File: config.mk
export PLATFORM = asap7
export DESIGN_NAME = muap_lane_sequencer
export DESIGN_NICKNAME = d
export VERILOG_FILES = /design/src/rtl/xike_muap_pkg.sv /design/src/rtl/muap_lane_prienc.sv /design/src/rtl/muap_lane_sequencer.sv
export SDC_FILE = /design/constraint.sdc
export NUM_CORES = 1
export LEC_CHECK = 0
export BUFFER_PORTS_ARGS = -buffer_cell BUFx2_ASAP7_75t_R
export CAP_MARGIN = 20
export CORE_AREA = 1 1 32 32.2
export CORNER = TC
export CTS_CLUSTER_DIAMETER = 20
export DETAILED_ROUTE_END_ITERATION = 16
export DIE_AREA = 0 0 33 33.2
export PLACE_DENSITY = 0.55
export SYNTH_ARGS = -nofsm -noshare
export SYNTH_HDL_FRONTEND = slang
export SYNTH_SLANG_ARGS = --single-unit
File: constraint.sdc
# times in ps, capacitances in fF
create_clock -name bus_clk -period 2300 [get_ports bus_clk]
set_clock_uncertainty 10 [all_clocks]
set_input_delay 115 -clock bus_clk [delete_from_list [all_inputs] [get_ports bus_clk]]
set_output_delay 115 -clock bus_clk [all_outputs]
set_load 2 [all_outputs]
File: src/rtl/xike_muap_pkg.sv
// xike_muap_pkg: shared constants, FSM states and lane-slice helpers for the MUA lane sequencer
package xike_muap_pkg;
  localparam int LANES = 5;
  localparam int DATA_W = 32;
  localparam int CH_W = 12;
  localparam int NUM_CH = 160;
  localparam int FRAME_W = 32;
  localparam int LANE_W = $clog2(LANES);
  localparam logic [CH_W-1:0] CH_NULL = 12'hFFF;
  localparam logic [0:0] IDLE = 1'b0;
  localparam logic [0:0] SHIFT = 1'b1;
  function automatic logic [DATA_W-1:0] lane_data(input logic [LANES*DATA_W-1:0] v, input logic [LANE_W-1:0] i);
    return v[i*DATA_W +: DATA_W];
  endfunction
  function automatic logic [CH_W-1:0] lane_ch(input logic [LANES*CH_W-1:0] v, input logic [LANE_W-1:0] i);
    return v[i*CH_W +: CH_W];
  endfunction
endpackage

File: src/rtl/muap_lane_prienc.sv
// muap_lane_prienc: lowest-set-bit encoder over the lane mask
module muap_lane_prienc import xike_muap_pkg::*; (
  input  logic [LANES-1:0]  req,
  output logic [LANE_W-1:0] idx,
  output logic              any
);
  always_comb begin
    idx = '0;
    any = |req;
    for (int i = LANES - 1; i >= 0; i--) idx = req[i] ? LANE_W'(i) : idx;
  end
endmodule

File: src/rtl/muap_lane_sequencer.sv
// muap_lane_sequencer: serializes a combined MUA beat into per-channel words
// and tracks the frame number from the last-channel word.
module muap_lane_sequencer import xike_muap_pkg::*; (
  input  logic                    bus_clk,
  input  logic                    xike_reset,
  input  logic                    frame_count_rst,
  input  logic                    muap_comb_valid,
  output logic                    muap_comb_ready,
  input  logic [LANES*CH_W-1:0]   muap_comb_ch,
  input  logic [LANES*DATA_W-1:0] muap_comb_data,
  input  logic [LANES*DATA_W-1:0] muap_comb_ch_hash,
  input  logic                    fifo_mua_full,
  output logic                    muap_valid,
  output logic [CH_W-1:0]         muap_ch,
  output logic [DATA_W-1:0]       muap_data,
  output logic [DATA_W-1:0]       muap_ch_hash,
  output logic [FRAME_W-1:0]      muap_frame_No,
  output logic                    overrun_err
);
  logic [0:0] state;
  logic [LANES-1:0] mask, in_mask, rem_mask;
  logic [LANE_W-1:0] cur, in_idx, rem_idx;
  logic in_any, rem_any, acc_out, in_acc;
  logic [LANES*CH_W-1:0] ch_r;
  logic [LANES*DATA_W-1:0] data_r, hash_r;
  logic [FRAME_W-1:0] frame_cnt;
  always_comb begin
    in_mask = '0;
    for (int i = 0; i < LANES; i++) in_mask[i] = lane_ch(muap_comb_ch, LANE_W'(i)) != CH_NULL;
  end
  // one lane pointer drives ch, data and hash so they stay aligned
  assign rem_mask = mask & ~(LANES'(1) << cur);
  assign muap_valid = state == SHIFT;
  assign acc_out = muap_valid && !fifo_mua_full;
  assign muap_comb_ready = (state == IDLE) || (acc_out && !rem_any);
  assign in_acc = muap_comb_valid && muap_comb_ready;
  assign muap_ch = lane_ch(ch_r, cur);
  assign muap_data = lane_data(data_r, cur);
  assign muap_ch_hash = lane_data(hash_r, cur);
  assign muap_frame_No = frame_cnt;
  muap_lane_prienc u_in_enc (.req(in_mask), .idx(in_idx), .any(in_any));
  muap_lane_prienc u_rem_enc (.req(rem_mask), .idx(rem_idx), .any(rem_any));
  always_ff @(posedge bus_clk or posedge xike_reset) begin
    if (xike_reset) begin
      state <= IDLE;
      mask <= '0;
      cur <= '0;
      ch_r <= '0;
      data_r <= '0;
      hash_r <= '0;
      frame_cnt <= '0;
      overrun_err <= 1'b0;
    end else begin
      if (in_acc) begin
        ch_r <= muap_comb_ch;
        data_r <= muap_comb_data;
        hash_r <= muap_comb_ch_hash;
        mask <= in_mask;
        cur <= in_idx;
        state <= in_any ? SHIFT : IDLE;
      end else if (acc_out) begin
        mask <= rem_mask;
        cur <= rem_idx;
        state <= rem_any ? SHIFT : IDLE;
      end
      if (frame_count_rst) frame_cnt <= '0;
      else if (acc_out && muap_ch == CH_W'(NUM_CH - 1)) frame_cnt <= frame_cnt + 1'b1;
      if (muap_comb_valid && !muap_comb_ready) overrun_err <= 1'b1;
    end
  end
endmodule

==> results_dict.tcl, run 1 <==
set metrics [dict create \
    status "finished, violations left" \
    violations "max-slew violations" \
    synth-seq-area-share_pct 48.2 \
    yosysWarningCount 1 \
    gr-usage-all-layers_pct 10.2 \
    finalHoldViolCount 0 \
    ant_nets 0 \
    finalMaxSlewViolations 103 \
    drtIter0Drc 587 \
    ir_worst_vdd_mv 1.32 \
    port_buffers 495 \
    path_max_fanout 127 \
    vias 25931 \
    clkTransAtPathRegs_ps 18 \
    grt_pass1_wl_mm 14.2 \
    wl_per_cell_um 2.80 \
    holdBufCountCts 0 \
    core_um2 961 \
    startpoint_type "flop" \
    syn_inst 2377 \
    synth.distinct_cells 37 \
    wl_m2_mm 3.62 \
    io_pins 496 \
    nets 3537 \
    drt-total-wl_mm 9.68 \
    cts_buffers 26 \
    p_leak_nw 269 \
    initial_utilization_pct 34.6 \
    period_needed_ps 831 \
    drv_cap 0 \
    syn_avg_cell_area_um2 0.140 \
    hp-class "primary input to asynchronous set/reset pin" \
    drtPass1Iterations 4 \
    place_ws_ps 1534 \
    grt_max_degree 200 \
    ys_seq_elements 422 \
    num_rows 115 \
    setup_slack_ps 1469 \
    gp_congestion 0.575 \
    grt_pass1_vias 23439 \
    fmax_mhz 1200 \
    rrSetupSlack_ps 1469 \
    clockBufferDepth 3 \
    drc_errors 0 \
    layout-drive-gt1-share_pct 38.6 \
    die_area_um2 1100 \
    wl_m4_mm 1.11 \
    critPathKind "flop to flop" \
    htreeDepth 1 \
    dieHeight_um 33.2 \
    rsz0062_at_grt "no" \
    syn_area_um2 332 \
    cts_resized 0 \
    worstMarginPinSlew_ps 452 \
    crit_path_end_kind "flop" \
    cp_data_arrival_time_ps 895 \
    power_density_nw_per_um2 3210 \
    relSlewSlack_pct -41.2 \
    via_per_inst 7.50 \
    placed_area_um2 383 \
    overflow 0 \
    cts_tree "done" \
    wl_m3_mm 4.41 \
    clk_latency_ps 99 \
    final.period_utilization_pct 36.1 \
    area.growth.synth_to_final_pct 19.1 \
    cts_root_buf "BUFx8" \
    setup_viol 0 \
    fin_area_um2 396 \
    diodes 0 \
    setup_tns_ps 0 \
    hpwl_mm 6.61 \
    cts.sinks 422 \
    die_w_um 33 \
    post-route-util_pct 41.2 \
    cp.required_ps 2364 \
    post-cts-setup-buffers 0 \
]
-- worst max-delay path: stages (launching register included) --
cell and delay (ps):
DFFASRHQNx1 145, BUFx3 88, INVx1 69, AO32x1 54, AO31x2 29, NAND2x1 23, BUFx6f 70, BUFx10 70
BUFx24 55, OA21x2 46
-- registers in the layout, summed over array words and instances, names as in the netlist --
signal	cells
muap_frame_No	32
mask	5
ch_r	60
overrun_err	1
data_r	160
cur	3
hash_r	160
muap_valid	1
-- cell usage in the layout, fill, tap and decap left out, drive strengths merged --
master | netlist | routed
AOI21 | 10 | 10
OA211 | 157 | 157
OAI21 | 8 | 8
OA31 | 1 | 1
AOI221 | 2 | 2
AND2 | 14 | 14
OR5 | 8 | 8
NOR2 | 18 | 18
DFFASRHQN | 422 | 422
AO211 | 2 | 2
AO21 | 332 | 332
NAND3 | 6 | 6
AOI211 | 3 | 3
AO221 | 3 | 3
BUF | 195 | 561
AO31 | 1 | 1
CKINVDC | 0 | 1
TIEHI | 1 | 422
OA22 | 1 | 1
OAI22 | 3 | 3
NAND2 | 322 | 322
NOR3 | 2 | 2
AO22 | 2 | 2
AND3 | 35 | 35
INV | 278 | 281
OR4 | 14 | 14
AND5 | 28 | 28
AO32 | 4 | 4
OR3 | 10 | 10
AND4 | 19 | 19
OR2 | 11 | 11
OA21 | 465 | 465
-- where the power goes --
| group | internal, mW | switching, mW | total (mW) |
|---|---|---|---|
| Clock | 0.0926 | 0.0796 | 0.172 |
| Sequential | 0.359 | 0.0504 | 0.410 |
| Combinational | 0.363 | 0.324 | 0.687 |
-- path summary, 6_finish.rpt --
path,from,cells after the start,end
worst min-delay path,xike_reset,2,hash_r[4]
worst max-delay path,cur[1],9,hash_r[52]
max in group asynchronous,xike_reset,4,data_r[100]
worst max register to register,cur[1],9,hash_r[52]
worst min register to register,overrun_err,1,overrun_err
min in group bus_clk,muap_comb_ch_hash[77],2,hash_r[77]
-- cell usage after synthesis --
| cell | count | area [um2] |
|---|---|---|
| AND2x2 | 14 | 1.22 |
| AND3x1 | 35 | 3.06 |
| AND4x1 | 19 | 1.94 |
| AND5x1 | 28 | 3.27 |
| AO211x2 | 2 | 0.467 |
| AO21x1 | 332 | 29.0 |
| AO221x1 | 3 | 0.437 |
| AO22x1 | 2 | 0.262 |
| AO31x2 | 1 | 0.233 |
| AO32x1 | 4 | 0.467 |
| AOI211x1 | 3 | 0.525 |
| AOI21x1 | 10 | 1.17 |
| AOI221x1 | 2 | 0.408 |
| BUFx12f | 1 | 0.262 |
| BUFx2 | 185 | 13.5 |
| BUFx3 | 7 | 0.612 |
| BUFx6f | 2 | 0.292 |
| DFFASRHQNx1 | 422 | 160 |
| INVx1 | 276 | 12.1 |
| INVx2 | 2 | 0.117 |
| NAND2x1 | 322 | 28.2 |
| NAND3x1 | 6 | 0.962 |
| NOR2x1 | 17 | 1.49 |
| NOR2x2 | 1 | 0.146 |
| NOR3x1 | 2 | 0.321 |
| OA211x2 | 157 | 18.3 |
| OA21x2 | 465 | 47.5 |
| OA22x2 | 1 | 0.146 |
| OA31x2 | 1 | 0.219 |
| OAI21x1 | 8 | 0.933 |
| OAI22x1 | 3 | 0.437 |
| OR2x2 | 11 | 0.962 |
| OR3x1 | 10 | 0.875 |
| OR4x1 | 13 | 1.33 |
| OR4x2 | 1 | 0.117 |
| OR5x1 | 8 | 0.933 |
| TIEHIx1 | 1 | 0.0437 |
-- through the flow --
step	instances	hold WS, ps	power, mW
5_1_grt	3456	16.5	1.32
3_5_place_dp	3408	48.4	1.10
6_report	3456	22.1	1.27
3_3_place_gp	3408	46.5	1.09
2_1_floorplan	2798	43.7	0.994
4_1_cts	3452	18.3	1.27
-- kinds of logic (layout without fill, tap and decap cells) --
group           Yosys count  count (layout)  synth area share [%]
compound gates          994             994                  30.3
flops                   422             422                  48.2
other cells               1             422                0.0132
simple gates            487             487                  13.5
buf+inv                 473             843                  8.08
-- area by class of cell --
| cell class | instances | area [um2] |
|---|---|---|
| tie cells | 422 | 18.5 |
| clock buffers | 40 | 10.2 |
| repair buffers | 521 | 40.6 |
| fillers | 4841 | 565 |
| well taps | 288 | 8.40 |
| clock inverters | 4 | 0.598 |
| multi-input cells | 1481 | 145 |
| inverters | 278 | 12.2 |
| flip-flops and latches | 422 | 160 |
-- layer usage --
layer	share of wire, %	vias to the layer above	track usage (%)
M7	0	-	0
M6	0	0	0
M5	5.5	4	3.49
M4	11	351	3.43
M3	46	1757	19.2
M2	37	14611	24.5
M1	-	9208	-
Power figures use the tool's default switching activity.
==> run 2, diff against run 1 <==
--- a/config.mk
+++ b/config.mk
@@ -12,7 +12,7 @@
 export CTS_CLUSTER_DIAMETER = 20
 export DETAILED_ROUTE_END_ITERATION = 16
 export DIE_AREA = 0 0 33 33.2
-export PLACE_DENSITY = 0.55
+export PLACE_DENSITY = 0.57
 export SYNTH_ARGS = -nofsm -noshare
 export SYNTH_HDL_FRONTEND = slang
 export SYNTH_SLANG_ARGS = --single-unit
==> constraint.sdc (replaced) <==
# times in ps, capacitances in fF
create_clock -name bus_clk -period 730 [get_ports bus_clk]
set_clock_uncertainty 10 [all_clocks]
set_input_delay 36.5 -clock bus_clk [delete_from_list [all_inputs] [get_ports bus_clk]]
set_output_delay 36.5 -clock bus_clk [all_outputs]
set_load 2 [all_outputs]
==> run 2 against run 1 <==
Against the previous run:
- first-iteration DRC count is 22% higher
- via count is 27% higher
- power increased to 3.6 times the previous value
- global-route usage rose by 0.27 points
- worst hold slack worse by 18 ps
- final area increased by 28%
- worst setup slack got worse by 1500 ps
- clock-buffer cell count rose by 1
- critical endpoint is now muap_comb_ready
- the flow still finishes with violations (max-slew violations)
- sequential power increased to 3.1 times the previous value
- critical path depth fell by 2
- die area stayed put
- combinational power grew to 3.9 times the previous value
- largest cell class unchanged
==> results_dict.tcl, run 2 (same netlist as run 1, synthesis figures left out) <==
set metrics [dict create \
    clkTransAtPathRegs_ps 20 \
    drtIter0Drc 714 \
    grt_pass1_vias 26339 \
    htreeDepth 1 \
    relSlewSlack_pct -82.9 \
    die_w_um 33 \
    area.growth.synth_to_final_pct 52.6 \
    placed_area_um2 384 \
    regArea_um2 160 \
    final.period_utilization_pct 98.6 \
    clk_latency_ps 101 \
    crit_chain "BUFx6f > AND2x2 > AO21x1 > AO32x1 > AO31x2 > BUFx10 > BUFx2" \
    gr-usage-all-layers_pct 10.5 \
    hpwl_mm 6.56 \
    overflow 0 \
    io_pins 496 \
    path_max_fanout 150 \
    hp-class "primary input to flop" \
    num_rows 115 \
    drv_cap 0 \
    via_per_inst 6.60 \
    fin_area_um2 507 \
    critPathKind "flop to output port" \
    cts_root_buf "BUFx8" \
    hold_slack_ps 3.64 \
    cts_buffers 26 \
    violations "max-slew violations" \
    p_leak_nw 376 \
    setup_viol 0 \
    grt_max_degree 151 \
    rr_startpoint "cur[0]" \
    period_needed_ps 720 \
    port_buffers 495 \
    drc_errors 0 \
    status "finished, violations left" \
    p_total_mw 4.54 \
    layout-drive-gt1-share_pct 58.6 \
    power_density_nw_per_um2 8950 \
    nets 5065 \
    multiInputGateArea_um2 145 \
    initial_utilization_pct 34.6 \
    worstMarginPinSlew_ps 585 \
    clockBufferDepth 3 \
    ir_worst_vdd_mv 3.59 \
    startpoint_type "flop" \
    die_area_um2 1100 \
    top_regs "data_r: 160 flops, hash_r: 160 flops, ch_r: 60 flops" \
    setup_tns_ps 0 \
    grt_pass1_wl_mm 14.7 \
    crit_path_end_kind "output port" \
    finalHoldViolCount 0 \
    rrSetupSlack_ps 87 \
    diodes 0 \
    cpPeakStageDelay_ps 91 \
    dieHeight_um 33.2 \
    finalMaxSlewViolations 182 \
    cts_tree "done" \
    gp_congestion 0.569 \
    cp_data_arrival_time_ps 673 \
    cts.sinks 422 \
    reg2reg_depth 9 \
    drtPass1Iterations 4 \
    final_common_cell "BUFx2" \
    r2r_end "hash_r[126]" \
    worstSetupEndpoint "muap_comb_ready" \
    vias 32890 \
    drt-total-wl_mm 11.0 \
    cp_slowest_cell "BUFx2" \
    fmax_mhz 1390 \
    core_um2 961 \
    cp.required_ps 684 \
    nFillCells 4789 \
    crit_start "cur[0]" \
    wl_per_cell_um 2.20 \
    ant_nets 0 \
    final_cell_mix "BUFx2 (2014), OA21x2 (465), DFFASRHQNx1 (422), TIEHIx1 (422), AO21x1 (332)" \
]
-- run 2: changes by cell type in the layout (fill, tap and decap cells not counted) --
cell,delta
BUFx24,-3
INVx3,+1
BUFx2,+1516
INVx8,+1
BUFx6f,+2
CKINVDCx5p33,-1
BUFx10,+2
BUFx3,+10
INVx6,-1
INVx5,+2
BUFx8,+2
-- run 2: what timing repair did --
| action | CTS | global route |
|---|---|---|
| endpoints found under the hold margin | 465 | 403 |
| setup buffers | 0 | 0 |
| hold buffers | 696 | 823 |
-- run 2: area by class of cell --
type | count | area share [%]
Tap cell | 288 | 1.66
Inverter | 278 | 2.43
Clock inverter | 6 | 0.104
Tie cell | 422 | 3.64
Sequential cell | 422 | 31.6
Clock buffer | 41 | 2.09
Multi-Input combinational cell | 1481 | 28.7
Timing Repair Buffer | 2049 | 29.8
-- run 2: worst min-delay path by stage --
stage,cells after the start,startpoint,to
floorplan,2,frame_count_rst,muap_frame_No[21]
global placement,1,overrun_err,overrun_err
detailed placement,1,overrun_err,overrun_err
CTS,2,muap_comb_data[121],data_r[121]
global route,5,muap_comb_ch[10],ch_r[10]
finish,5,muap_comb_ch[54],ch_r[54]
-- run 2: power by group --
group	leakage (nW)	switching (mW)	internal [mW]
clock	17.0	0.257	0.306
combinational	281	1.17	1.51
sequential	78.5	0.158	1.13
total	376	1.59	2.95
-- run 2: per-stage QoR --
| step | worst slack (ps) | instances | utilization [%] |
|---|---|---|---|
| 4_1_cts | 142 | 4163 | 46.5 |
| 5_1_grt | -23.6 | 4987 | 52.8 |
| 2_1_floorplan | 103 | 2798 | - |
| 6_report | 10.1 | 4987 | 52.8 |
| 3_5_place_dp | 196 | 3420 | 40.0 |
| 3_3_place_gp | 203 | 3420 | 40.0 |
-- run 2: critical path, delay by kind of cell, from the launching register on --
kind,cells,cell delay (ps)
buffers and inverters,3,186
and+or+nand+nor,1,43
DFF,1,69
AOI/OAI and AO/OA,3,103
-- run 2: per-layer routing --
layer / track usage [%] / routed length, um / up-vias
M5: 2.88 / 418 / 2
M7: 0.0353 / 3 / -
M1: - / - / 12267
M4: 2.67 / 1190 / 393
M3: 21.1 / 5520 / 2316
M6: 0.0114 / 1 / 2
M2: 24.8 / 3860 / 17910
==> run 3, diff against run 2 <==
--- a/config.mk
+++ b/config.mk
@@ -12,7 +12,8 @@
 export CTS_CLUSTER_DIAMETER = 20
 export DETAILED_ROUTE_END_ITERATION = 16
 export DIE_AREA = 0 0 33 33.2
-export PLACE_DENSITY = 0.57
+export PLACE_DENSITY = 0.61
+export REMOVE_ABC_BUFFERS = 1
 export SYNTH_ARGS = -nofsm -noshare
 export SYNTH_HDL_FRONTEND = slang
 export SYNTH_SLANG_ARGS = --single-unit
==> run 3 against run 2 <==
Against the previous run:
- the run ends with max-slew violations, negative setup slack unresolved
- die area did not move
- flip-flop and latch count did not move
- clock power fell by 2%
- final area fell by 0.12%
- sequential power barely moved
- power fell by 0.13%
- final cell count fell by 0.12%
- worst setup slack got worse by 32 ps
- worst hold slack got worse by 2.3 ps
- critical endpoint is now hash_r[104]
==> results_dict.tcl, run 3 (same netlist as run 1, synthesis figures left out) <==
set metrics [dict create \
    status "finished, violations left" \
    violations "max-slew violations, negative setup slack" \
    cts.sinks 422 \
    rr_startpoint "cur[2]" \
    finalNonFillerCells 4981 \
    rrSetupSlack_ps -22 \
    period_needed_ps 752 \
    drtIter0Drc 788 \
    final_common_cell "BUFx2" \
    fmax_mhz 1330 \
    drv_cap 0 \
    setup_slack_ps -22.1 \
    relSlewSlack_pct -84.0 \
    cts_root_buf "BUFx8" \
    die_area_um2 1100 \
    cts_tree "done" \
    vias 33364 \
    layout-drive-gt1-share_pct 58.6 \
    regArea_um2 160 \
    cp_data_arrival_time_ps 823 \
    wl_m4_mm 1.47 \
    final.period_utilization_pct 103 \
    placed_area_um2 384 \
    wl_per_cell_um 2.21 \
    finalHoldViolCount 0 \
    critPathKind "flop to flop" \
    worstMarginPinSlew_ps 589 \
    initial_utilization_pct 34.6 \
    io_pins 496 \
    area.growth.synth_to_final_pct 52.4 \
    holdBufCountCts 693 \
    crit_start "cur[2]" \
    via_per_inst 6.70 \
    setup_viol 63 \
    nFillCells 4520 \
    r2r_end "hash_r[104]" \
    wl_m3_mm 5.53 \
    clkTransAtPathRegs_ps 21 \
    p_leak_nw 374 \
    gp_congestion 0.567 \
    gr-usage-all-layers_pct 10.4 \
    clk_latency_ps 104 \
    grt_pass1_vias 26341 \
    grt_pass1_wl_mm 14.6 \
    core_um2 961 \
    htreeDepth 1 \
    drtPass1Iterations 4 \
    port_buffers 495 \
    num_rows 115 \
    power_density_nw_per_um2 8950 \
    clockBufferDepth 3 \
    hpwl_mm 6.29 \
    cts_buffers 26 \
    cts_resized 0 \
    final_cell_mix "BUFx2 (2015), OA21x2 (465), DFFASRHQNx1 (422), TIEHIx1 (422), AO21x1 (332)" \
    post-route-util_pct 52.7 \
    diodes 0 \
    startpoint_type "flop" \
    drt-total-wl_mm 11.0 \
    ir_worst_vdd_mv 3.49 \
    post-cts-setup-buffers 0 \
    top_regs "data_r: 160 flops, hash_r: 160 flops, ch_r: 60 flops" \
    hp-class "primary input to flop" \
    worstSetupEndpoint "hash_r[104]" \
    multiInputGateArea_um2 145 \
    finalMaxSlewViolations 140 \
    reg2reg_depth 8 \
    dieHeight_um 33.2 \
    ant_nets 0 \
    cp.required_ps 801 \
    crit_path_end_kind "flop" \
    dpl.cell_count 3414 \
    grt_max_degree 162 \
    drc_errors 0 \
    fin_area_um2 506 \
    nets 5058 \
    die_w_um 33 \
    overflow 0 \
    path_max_fanout 161 \
    wl_m2_mm 3.59 \
]
run 3: cell count changes in the layout (fill, tap and decap cells not counted), moves of 2 or more:
cell and change:
BUFx8 -6, INVx6 +2, INVx5 -2, BUFx3 -12
INVx3 +2, BUFx6f +7
run 3: how the worst min path moves through the flow:
stage / depth (start not counted) / to / from / slack, ps
after floorplan: 1 / muap_frame_No[16] / frame_count_rst / 21
after global placement: 1 / overrun_err / overrun_err / 46
after detailed placement: 1 / overrun_err / overrun_err / 46
after CTS: 2 / data_r[98] / muap_comb_data[98] / -60
after global routing: 5 / ch_r[50] / muap_comb_ch[50] / 0.2
final: 5 / ch_r[52] / muap_comb_ch[52] / 1
run 3: metal layers:
metal / up-vias / share of wire, % / track usage [%]
M3: 2801 / 50 / 20.7
M2: 17890 / 33 / 24.4
M4: 407 / 13 / 3.40
M1: 12254 / - / -
M7: - / 0.054 / 0
M6: 6 / 0 / 0
M5: 6 / 3.9 / 2.57
run 3: worst max-delay path, stage by stage (launching register included):
cell and delay [ps]:
DFFASRHQNx1 118, BUFx6f 55, AO32x1 45, AO31x2 39
BUFx10 42, BUFx3 137, AO21x1 39, OA21x2 22
BUFx2 19
run 3: metrics by stage:
| stage | setup slack [ps] | setup TNS, ps | hold WS, ps | power (mW) |
|---|---|---|---|---|
| detailed placement | 177 | 0 | 46.4 | 3.44 |
| global placement | 183 | 0 | 46.2 | 3.43 |
| global route | -35.5 | -1747 | 0.162 | 4.68 |
| CTS | 153 | 0 | -59.5 | 4.26 |
| floorplan | -3089 | -1468040 | 21.1 | 3.27 |
| finish | -22.1 | -895 | 1.32 | 4.53 |
run 3: power breakdown:
| part | switching [mW] | internal, mW | total, mW |
|---|---|---|---|
| logic | 1.17 | 1.51 | 2.68 |
| registers | 0.164 | 1.13 | 1.30 |
| clock network | 0.266 | 0.288 | 0.554 |
run 3: layout make-up:
type	count	area share (%)
Tap cell	288	1.66
Clock inverter	11	0.305
Clock buffer	37	1.92
Sequential cell	422	31.6
Inverter	278	2.42
Multi-Input combinational cell	1481	28.7
Timing Repair Buffer	2042	29.7
Tie cell	422	3.65
